--- config.mk ---
export PLATFORM = asap7
export DESIGN_NAME = sm_restorer
export DESIGN_NICKNAME = d
export VERILOG_FILES = /design/src/rtl/sm_restorer.sv
export SDC_FILE = /design/constraint.sdc
export NUM_CORES = 1
export LEC_CHECK = 0
export ABC_AREA = 0
export BUFFER_PORTS_ARGS = -buffer_cell BUFx2_ASAP7_75t_R
export CORE_MARGIN = 1.5
export CORE_UTILIZATION = 55
export CORNER = BC
export CTS_BUF_LIST = BUFx2_ASAP7_75t_R
export DETAILED_ROUTE_END_ITERATION = 7
export GPL_TIMING_DRIVEN = 0
export PLACE_DENSITY_LB_ADDON = 0.08
export REMOVE_ABC_BUFFERS = 1
export SLEW_MARGIN = 15
export SYNTH_ARGS = -nofsm -noshare
export SYNTH_HDL_FRONTEND = slang
export SYNTH_SLANG_ARGS = --single-unit
--- constraint.sdc ---
# times in ps, capacitances in fF
create_clock -name clk -period 205 [get_ports clk]
set_input_delay 30.75 -clock clk [delete_from_list [all_inputs] [get_ports clk]]
set_output_delay 30.75 -clock clk [all_outputs]
set_load 1 [all_outputs]
--- src/rtl/sm_restorer.sv ---
// sm_restorer: bit-serial inverse of the magnitude/borrow subtractor.
// Rebuilds A from B, D=|A-B| and the borrow flag: A = B + D (neg=0) or
// A = B - D (neg=1). One result bit is produced per cycle, LSB first.
module sm_restorer #(
  parameter int W = 8
) (
  input  logic         clk,
  input  logic         rst_b,
  input  logic         start,
  input  logic [W-1:0] B,
  input  logic [W-1:0] D,
  input  logic         neg,
  output logic [W-1:0] result,
  output logic         ovf,
  output logic         done,
  output logic         rdy
);

  localparam int CW = (W > 1) ? $clog2(W) : 1;
  localparam logic [CW-1:0] LAST = CW'(W - 1);

  typedef enum logic [1:0] {
    S_IDLE  = 2'd0,
    S_SHIFT = 2'd1,
    S_DONE  = 2'd2
  } state_t;

  state_t state, next_state;

  logic [W-1:0]  rb;
  logic [W-1:0]  rd;
  logic [W-1:0]  acc;
  logic          rneg;
  logic          carry;
  logic [CW-1:0] cnt;

  logic addend;
  logic sum_bit;
  logic carry_next;

  // One full-adder slice; subtraction inverts D and injects the +1 through the initial carry
  always_comb begin
    addend     = rd[0] ^ rneg;
    sum_bit    = rb[0] ^ addend ^ carry;
    carry_next = (rb[0] & addend) | (rb[0] & carry) | (addend & carry);
  end

  // State register; reset abandons any in-flight operation
  always_ff @(posedge clk or negedge rst_b) begin
    if (!rst_b) begin
      state <= S_IDLE;
    end else begin
      state <= next_state;
    end
  end

  // Next-state and handshake outputs; unknown encodings fall back to idle
  always_comb begin
    next_state = state;
    rdy        = 1'b0;
    done       = 1'b0;
    case (state)
      S_IDLE: begin
        rdy = 1'b1;
        if (start) begin
          next_state = S_SHIFT;
        end
      end
      S_SHIFT: begin
        if (cnt == LAST) begin
          next_state = S_DONE;
        end
      end
      S_DONE: begin
        done       = 1'b1;
        next_state = S_IDLE;
      end
      default: begin
        next_state = S_IDLE;
      end
    endcase
  end

  // Operand capture, serial shifting and result/overflow commit on the final bit
  always_ff @(posedge clk or negedge rst_b) begin
    if (!rst_b) begin
      rb     <= '0;
      rd     <= '0;
      acc    <= '0;
      rneg   <= 1'b0;
      carry  <= 1'b0;
      cnt    <= '0;
      result <= '0;
      ovf    <= 1'b0;
    end else begin
      if (state == S_IDLE) begin
        if (start) begin
          rb    <= B;
          rd    <= D;
          rneg  <= neg;
          carry <= neg;
          cnt   <= '0;
        end
      end else if (state == S_SHIFT) begin
        rb    <= rb >> 1;
        rd    <= rd >> 1;
        acc   <= {sum_bit, acc[W-1:1]};
        carry <= carry_next;
        if (cnt == LAST) begin
          result <= {sum_bit, acc[W-1:1]};
          ovf    <= rneg ? ~carry_next : carry_next;
        end else begin
          cnt <= cnt + CW'(1);
        end
      end
    end
  end

endmodule

==> flow_summary_export.csv, run 1 <==
group,metric,value,unit
run_status,status,"completed",
timing,whs,4.04,ps
route,drt-m2-wl,210,um
timing,fmax,5210,MHz
setup_path,critPathLaunch,"state[1]",
synth,synth_fa_ha_area_share,0.659,%
timing,finClkSkew,4.15,ps
route,drt_iter0_drc,60,
cts,clkTransAtPathRegs,28,ps
placed_design,gp_congestion,0.535,
cells_and_area,multi_input_area,12.5,sq um
power_and_ir_drop,vdd_drop_max,8.65,mV
setup_path,critical_path.cell_chain,"INVx3 > AND2x2 > BUFx2",
timing,slew_headroom,60.0,%
route,via_per_inst,6.42,
synth,syn_avg_cell_area,0.144,sq um
global_route,grt_first_pass_wirelength,917,um
timing,finalWorstSetupSlack,13.2,ps
cts,cts_max_level,2,
power_and_ir_drop,powerDensity,38300,mW/mm^2
route,wl_m4,60,um
timing,slew_violations,0,
cells_and_area,nFillCells,307,
run,cap_viol_max_count,0,
synth,ys_ff_latch,39,
route,antenna_left,0,
cts,cts_buffers,5,
timing,fin_crit,192,ps
setup_path,r2r_cells,3,
placed_design,io_buffers,30,
timing,tightest_slew,128,ps
route,wirelength,560,um
setup_path,start_kind,"flop",
timing,rsz0062_at_grt,"false",
setup_path,path_class,"flop to output pin",
setup_path,crit_path_max_incr_delay,52,ps
cells_and_area,fin_nets,303,
synth,synth.top_cells.by_area,"DFFASRHQNx1, OA21x2, AO221x1",
route,post-route-drc-count,0,
placed_design,pre_cts_slack,-44.8,ps
floorplanning,pin_count,31,
route,post_drt_wl_per_cell,1.66,um
synth,synth-compound-area-share,21.6,%
route,top_layer,"M5",
synth,async_flop_share,100,%
floorplanning,start_util,57.0,%
cts,cts_tree,"built",
cells_and_area,layout_commonest_cell,"INVx1",
synth,synth_comb_area_leader,"compound AO/OA/AOI/OAI gates",
placed_design,dp_hpwl,342,um
cts,hold_buffers,0,
timing,setup_viol,0,
cts,cts_sinks,39,
setup_path,worstPathMaxFanout,34,
floorplanning,row_count,27,
synth,yosysTopAreaCellShare,47.7,%
cts,clkLatencyLatePin,39,ps
global_route,grt_max_degree,40,
setup_path,cp-endpoint,"done",
synth,synthXorXnorAreaFrac,1.04,%
synth,synth_area_leader_cell,"DFFASRHQNx1",
synth,syn_area,31.0,sq um
cts,cts_root_buf,"BUFx2",
floorplanning,coreArea,54.3,sq um
setup_path,cp_slowest_cell,"DFFASRHQNx1",
min_path,holdCritStartpoint,"neg",
route,num_vias,2165,
cells_and_area,diodes,0,
setup_path,worst_r2r_endpoint,"result[5]",
power_and_ir_drop,leakage,16.6,nW
setup_path,cp.required,174,ps
synth,ys_types,29,
timing,finalCritPeriodShare,93.5,%
synth,synth_simple_gate_area_share,17.0,%
setup_path,r2r-start,"cnt[0]",
cells_and_area,area_growth,16.5,%
floorplanning,die_w,10.5,um
global_route,first_global_vias,2032,
min_path,hp-class,"input pin to flop",
global_route,grt_use_total,6.33,%
route,first_pass_iters,4,
floorplanning,die_y,10.5,um
timing,finalHoldViolations,0,
cells_and_area,drive_gt1_share,29.7,%
power_and_ir_drop,total_power,0.00138,W
synth,ys.flop_type,"DFFASRHQNx1",
cells_and_area,ff_latch_area,14.8,sq um
synth,yosysWarnings,1,
setup_path,end_kind,"output pin",
cts,cts_max_path_buffers,2,
floorplanning,dieArea,110,sq um
synth,synth_cells,215,
synth,seq_area_frac_synth,47.7,%
setup_path,cp.arrival,161,ps
global_route,grt_overflow_total,0,
setup_path,ff2ff_setup_slack,14,ps
route,m3_length,270,um
cells_and_area,final_cell_mix,"INVx1, DFFASRHQNx1, TIEHIx1, BUFx2, OA21x2",
cell usage after synthesis, types with 2 or more instances:
| master | number |
|---|---|
| AO221x1 | 13 |
| XOR2x2 | 2 |
| OR3x1 | 8 |
| INVx1 | 40 |
| AO22x1 | 8 |
| AND2x2 | 3 |
| BUFx6f | 5 |
| BUFx2 | 8 |
| AND4x1 | 2 |
| OR5x1 | 9 |
| AND3x1 | 16 |
| AO21x1 | 6 |
| OA21x2 | 28 |
| DFFASRHQNx1 | 39 |
| NOR2x1 | 14 |
routing by layer:
| metal | GRT usage, % | up-vias |
|---|---|---|
| M6 | 0 | 0 |
| M2 | 14.1 | 1176 |
| M1 | - | 828 |
| M4 | 2.48 | 24 |
| M3 | 12.6 | 137 |
| M5 | 1.74 | 0 |
| M7 | 0 | - |
power breakdown:
group          total [W]  internal, W  switching [W]
Clock           0.000140    0.0000446      0.0000954
Combinational   0.000718     0.000369       0.000349
Sequential      0.000524     0.000444      0.0000800
Total            0.00138     0.000858       0.000524
per-stage QoR:
step / utilization [%] / instances / instance area, sq um / setup TNS, ps
2_1_floorplan: - / 237 / 30.9 / -127
4_1_cts: 65.7 / 333 / 35.7 / 0
3_3_place_gp: 63.7 / 321 / 34.6 / -862
6_report: 66.4 / 337 / 36.1 / 0
5_1_grt: 66.4 / 337 / 36.1 / 0
3_5_place_dp: 63.7 / 321 / 34.6 / -864
registers in the layout (all words and copies together), names as in the netlist:
signal  cells
acc         7
cnt         3
rneg        1
result      8
state       2
ovf         1
carry       1
rd          8
rb          8
worst min-delay path by stage:
stage | slack (ps) | endpoint | cells after the start
after floorplan | 14 | acc[1] | 0
after global placement | 44 | cnt[2] | 1
after detailed placement | 44 | cnt[2] | 1
after CTS | 3 | rneg | 2
after global routing | 2 | rneg | 2
final | 4 | rneg | 2
what timing repair did:
| action | CTS | global route |
|---|---|---|
| setup buffers | 4 | 4 |
| endpoints found under the hold margin | 0 | 0 |
| pin swaps | 0 | 0 |
| endpoints found under the setup margin | 39 | 2 |
| gates resized for setup | 0 | 0 |
worst max-delay path, delay by kind of cell, from the launching register on:
family,cells,cell delay [ps]
buffers and inverters,2,43
DFF,1,52
and+or+nand+nor,1,22
layout make-up:
cell class	count	share of cell area [%]
sequential	39	41.0
multi-input combinational	117	34.5
timing repair buffer	38	8.48
inverter	42	5.29
tie	39	4.73
tap	54	4.36
clock buffer	6	1.21
clock inverter	2	0.404
kinds of logic (layout without fill, tap and decap cells):
family                     count (synthesis)  count (layout)
DFF                                       39              39
buffers and inverters                     58              88
adders and majority gates                  1               1
and+or+nand+nor                           56              56
AOI/OAI and AO/OA                         58              58
xor gates and xnor gates                   2               2
other                                      1              39
Power figures use the tool's default switching activity.
==> run 2, diff against run 1 <==
Settings changed: CORE_MARGIN 1.5 to unset, CORE_UTILIZATION 55 to 40.
==> flow_summary_export.csv, run 2 (synthesized netlist as in run 1, its figures left out) <==
group,metric,value,unit
run_status,status,"completed",
placed_design,pre_cts_slack,-47.7,ps
cells_and_area,diodes,0,
floorplanning,die_y,10.8,um
timing,slew_violations,0,
cells_and_area,nFillCells,430,
run,cap_viol_max_count,0,
floorplanning,dieArea,117,sq um
cts,cts_max_level,2,
cells_and_area,layout_commonest_cell,"INVx1",
timing,tightest_slew,132,ps
min_path,holdCritStartpoint,"neg",
route,via_per_inst,6.16,
route,post-route-drc-count,0,
route,num_vias,2133,
cts,cts_max_path_buffers,2,
cells_and_area,drive_gt1_share,29.4,%
min_path,min_path_cells,2,
route,antenna_left,0,
cts,clkTransAtPathRegs,25,ps
cells_and_area,final_cell_mix,"INVx1, DFFASRHQNx1, TIEHIx1, BUFx2, OA21x2",
floorplanning,row_count,32,
setup_path,cp.required,174,ps
cts,cts_buffers,5,
timing,finalCritPeriodShare,93.5,%
setup_path,cp.arrival,161,ps
route,wirelength,585,um
placed_design,io_buffers,30,
setup_path,r2r_cells,3,
setup_path,path_class,"flop to output pin",
setup_path,worstPathMaxFanout,34,
power_and_ir_drop,vdd_drop_max,7.99,mV
global_route,grt_max_degree,40,
route,post_drt_wl_per_cell,1.69,um
global_route,grt_first_pass_wirelength,942,um
timing,finalHoldViolations,0,
timing,fmax,5220,MHz
setup_path,worst_r2r_endpoint,"result[4]",
floorplanning,pin_count,31,
route,drt_iter0_drc,87,
cells_and_area,largest_registers,"rb x8, rd x8, result x8",
cells_and_area,multi_input_area,12.5,sq um
power_and_ir_drop,leakage,16.5,nW
timing,rsz0062_at_grt,"false",
setup_path,end_kind,"output pin",
cts,cts_sinks,39,
global_route,grt_overflow_total,0,
cts,cts_root_buf,"BUFx2",
global_route,first_global_vias,2015,
timing,finalWorstSetupSlack,13.4,ps
cells_and_area,area_growth,17.1,%
setup_path,r2r-start,"cnt[0]",
cts,cts_tree,"built",
floorplanning,start_util,41.0,%
floorplanning,die_w,10.8,um
cts,cts_resized,0,
setup_path,ff2ff_setup_slack,15,ps
cells_and_area,utilization,48.0,%
cells_and_area,ff_latch_area,14.8,sq um
placed_design,dp_hpwl,351,um
min_path,min_to,"rneg",
min_path,hp-class,"input pin to flop",
timing,slew_headroom,58.8,%
placed_design,gp_congestion,0.505,
cells_and_area,fin_nets,302,
route,first_pass_iters,3,
power_and_ir_drop,powerDensity,37900,mW/mm^2
cts,clkLatencyLatePin,39,ps
timing,finClkSkew,3.86,ps
cts,hold_buffers,0,
floorplanning,coreArea,75.6,sq um
global_route,grt_use_total,6.58,%
timing,fin_crit,192,ps
setup_path,start_kind,"flop",
timing,setup_viol,0,
==> run 2: changes by cell type in the layout (fill, tap and decap cells not counted) <==
cell	change
BUFx3	-1
INVx2	+1
INVx3	-2
BUFx2	+1
==> run 2: area by class of cell <==
cell class	instances	share of cell area, %
Clock buffer	7	1.41
Clock inverter	1	0.161
Inverter	42	5.27
Multi-Input combinational cell	117	34.4
Sequential cell	39	40.8
Tap cell	64	5.14
Tie cell	39	4.70
Timing Repair Buffer	37	8.20
==> run 2: how the worst max path moves through the flow <==
stage	to	slack, ps	cells after the start	start
3_5_place_dp	result[4]	-48	3	state[0]
3_3_place_gp	result[0]	-47	3	state[0]
5_1_grt	done	8	3	state[1]
2_1_floorplan	ovf	-14	3	state[0]
4_1_cts	rdy	0.8	3	state[0]
6_report	done	13	3	state[1]
==> run 2: where the power goes <==
group          switching (W)  internal, W
registers          0.0000810     0.000444
clock network      0.0000914    0.0000470
logic               0.000347     0.000365
total               0.000519     0.000857
==> run 2: worst max-delay path, cell delays in order, from the launching register on <==
cell and delay (ps):
DFFASRHQNx1 51, INVx3 30, AND2x2 23, BUFx2 13
==> run 2: repair_timing <==
item / 4_1_cts / 5_1_grt
setup endpoints to repair: 39 / 2
setup buffers: 4 / 3
gates cloned: 0 / 0
==> run 2: stage by stage <==
step                      area [sq um]  power, W  std cells  hold slack (ps)  setup TNS (ps)
after floorplan                   30.9   0.00110        237             13.8            -127
after global placement            34.9   0.00122        331             43.5            -990
after detailed placement          34.9   0.00122        331             44.3            -993
after CTS                         36.0   0.00137        343             2.68               0
after global routing              36.3   0.00143        346             1.58               0
final                             36.3   0.00138        346             3.61               0
==> run 2: metal layers <==
metal	vias up	wire, um	GRT usage (%)
M4	26	42	2.25
M5	0	17	1.89
M3	113	272	12.5
M2	1168	252	15.7
M6	0	0	0
M7	-	0	0
M1	826	-	-
==> run 3, diff against run 2 <==
Settings changed: GPL_TIMING_DRIVEN 0 to 1.
==> flow_summary_export.csv, run 3 (synthesized netlist as in run 1, its figures left out) <==
group,metric,value,unit
global_route,grt_max_degree,40,
floorplanning,coreArea,75.6,sq um
power_and_ir_drop,vdd_drop_max,7.89,mV
route,first_pass_iters,2,
timing,slew_headroom,57.8,%
route,wirelength,572,um
placed_design,io_buffers,30,
setup_path,cp_slowest_cell,"DFFASRHQNx1",
timing,slew_violations,0,
timing,finClkSkew,3.23,ps
cells_and_area,instances_no_fill,346,
floorplanning,start_util,41.0,%
global_route,grt_use_total,6.38,%
cts,cts_max_level,2,
placed_design,pre_cts_slack,31.6,ps
power_and_ir_drop,p_switching,0.000519,W
setup_path,path_class,"flop to output pin",
cts,cts_max_path_buffers,2,
cells_and_area,drive_gt1_share,29.4,%
placed_design,place_area,35.5,sq um
route,post-route-drc-count,0,
global_route,grt_overflow_total,0,
cts,cts_setup_buffers,0,
setup_path,start_kind,"flop",
run_status,status,"completed",
power_and_ir_drop,total_power,0.00136,W
cells_and_area,layout_commonest_cell,"INVx1",
cts,cts_resized,0,
cts,cts_root_buf,"BUFx2",
timing,finalHoldViolations,0,
timing,fmax,5040,MHz
power_and_ir_drop,pwr-share-clk,10.5,%
floorplanning,die_y,10.8,um
cells_and_area,final_cell_mix,"INVx1, DFFASRHQNx1, TIEHIx1, BUFx2, OA21x2",
cts,cts_buffers,5,
setup_path,r2r_cells,5,
timing,rsz0062_at_grt,"false",
setup_path,cp.arrival,168,ps
cells_and_area,utilization,47.8,%
floorplanning,dieArea,117,sq um
power_and_ir_drop,p_int,0.000843,W
power_and_ir_drop,swShare,38.1,%
cells_and_area,diodes,0,
cells_and_area,fin_nets,302,
power_and_ir_drop,seqPwrFrac,37.6,%
floorplanning,pin_count,31,
setup_path,crit_path_max_incr_delay,59,ps
cts,clkLatencyLatePin,39,ps
setup_path,critical_path.cell_chain,"INVx3 > AND2x2 > BUFx2",
setup_path,cp.required,174,ps
route,via_per_inst,6.23,
cells_and_area,final_cell_area,36.1,sq um
floorplanning,die_w,10.8,um
timing,fin_crit,199,ps
cells_and_area,largest_registers,"rb x8, rd x8, result x8",
run,cap_viol_max_count,0,
min_path,min_path_cells,2,
placed_design,dp_hpwl,380,um
timing,setup_viol,0,
min_path,hp-class,"input pin to flop",
route,post_drt_wl_per_cell,1.65,um
power_and_ir_drop,p_comb_share,51.8,%
global_route,grt_first_pass_wirelength,931,um
cts,hold_buffers,0,
placed_design,dp_cells,338,
global_route,first_global_vias,2054,
cells_and_area,nFillCells,414,
route,drt_iter0_drc,40,
cts,cts_tree,"built",
cts,cts_sinks,39,
timing,finalWorstSetupSlack,6.46,ps
route,antenna_left,0,
timing,tightest_slew,135,ps
power_and_ir_drop,leakage,16.4,nW
power_and_ir_drop,powerDensity,37700,mW/mm^2
setup_path,end_kind,"output pin",
floorplanning,row_count,32,
cts,clkTransAtPathRegs,28,ps
timing,finalCritPeriodShare,96.8,%
placed_design,gp_congestion,0.511,
setup_path,worstPathMaxFanout,29,
cells_and_area,area_growth,16.6,%
route,num_vias,2156,
run 3: cell count changes in the layout (fill, tap and decap cells not counted), sizes merged:
cell,delta
BUF,-1
INV,+1
run 3: power by group through the flow:
stage,logic [W],registers [W],clock network (W)
floorplan,0.000530,0.000566,0
global placement,0.000703,0.000521,0
detailed placement,0.000706,0.000522,0
CTS,0.000710,0.000513,0.000147
global route,0.000743,0.000519,0.000154
finish,0.000706,0.000513,0.000143
run 3: worst paths after layout:
check | from | end | slack [ps]
hold reg to reg | cnt[2] | cnt[2] | 44
hold / removal | neg | rneg | 4
max in group asynchronous | rst_b | rd[6] | 165
setup reg to reg | rneg | result[7] | 31
setup / recovery | state[1] | done | 6
min in group asynchronous | rst_b | rd[3] | 8
run 3: critical path: cells and delay by family, from the launching register on:
kind | cells | cell delay, ps
AND/OR/NAND/NOR | 1 | 22
buffers and inverters | 2 | 45
flip-flops | 1 | 59
run 3: metrics by stage:
| step | TNS, ps | hold WS [ps] |
|---|---|---|
| floorplan | -127 | 13.8 |
| global placement | 0 | 43.8 |
| detailed placement | 0 | 44.1 |
| CTS | 0 | 2.29 |
| global route | 0 | 0.887 |
| finish | 0 | 3.78 |
run 3: final cells by class:
cell class                      instances  area [sq um]  share of cell area, %
Clock inverter                          2         0.146                  0.404
Clock buffer                            6         0.437                   1.21
Multi-Input combinational cell        117          12.5                   34.5
Tie cell                               39          1.71                   4.72
Inverter                               42          1.91                   5.29
Tap cell                               64          1.87                   5.17
Sequential cell                        39          14.8                   40.9
Timing Repair Buffer                   37          2.80                   7.75
run 3: layer usage:
layer	up-vias	track usage, %	routed length [um]
M7	-	0	0
M1	826	-	-
M6	0	0	0
M5	0	1.63	18
M4	22	2.25	38
M3	93	12.6	267
M2	1215	14.7	247
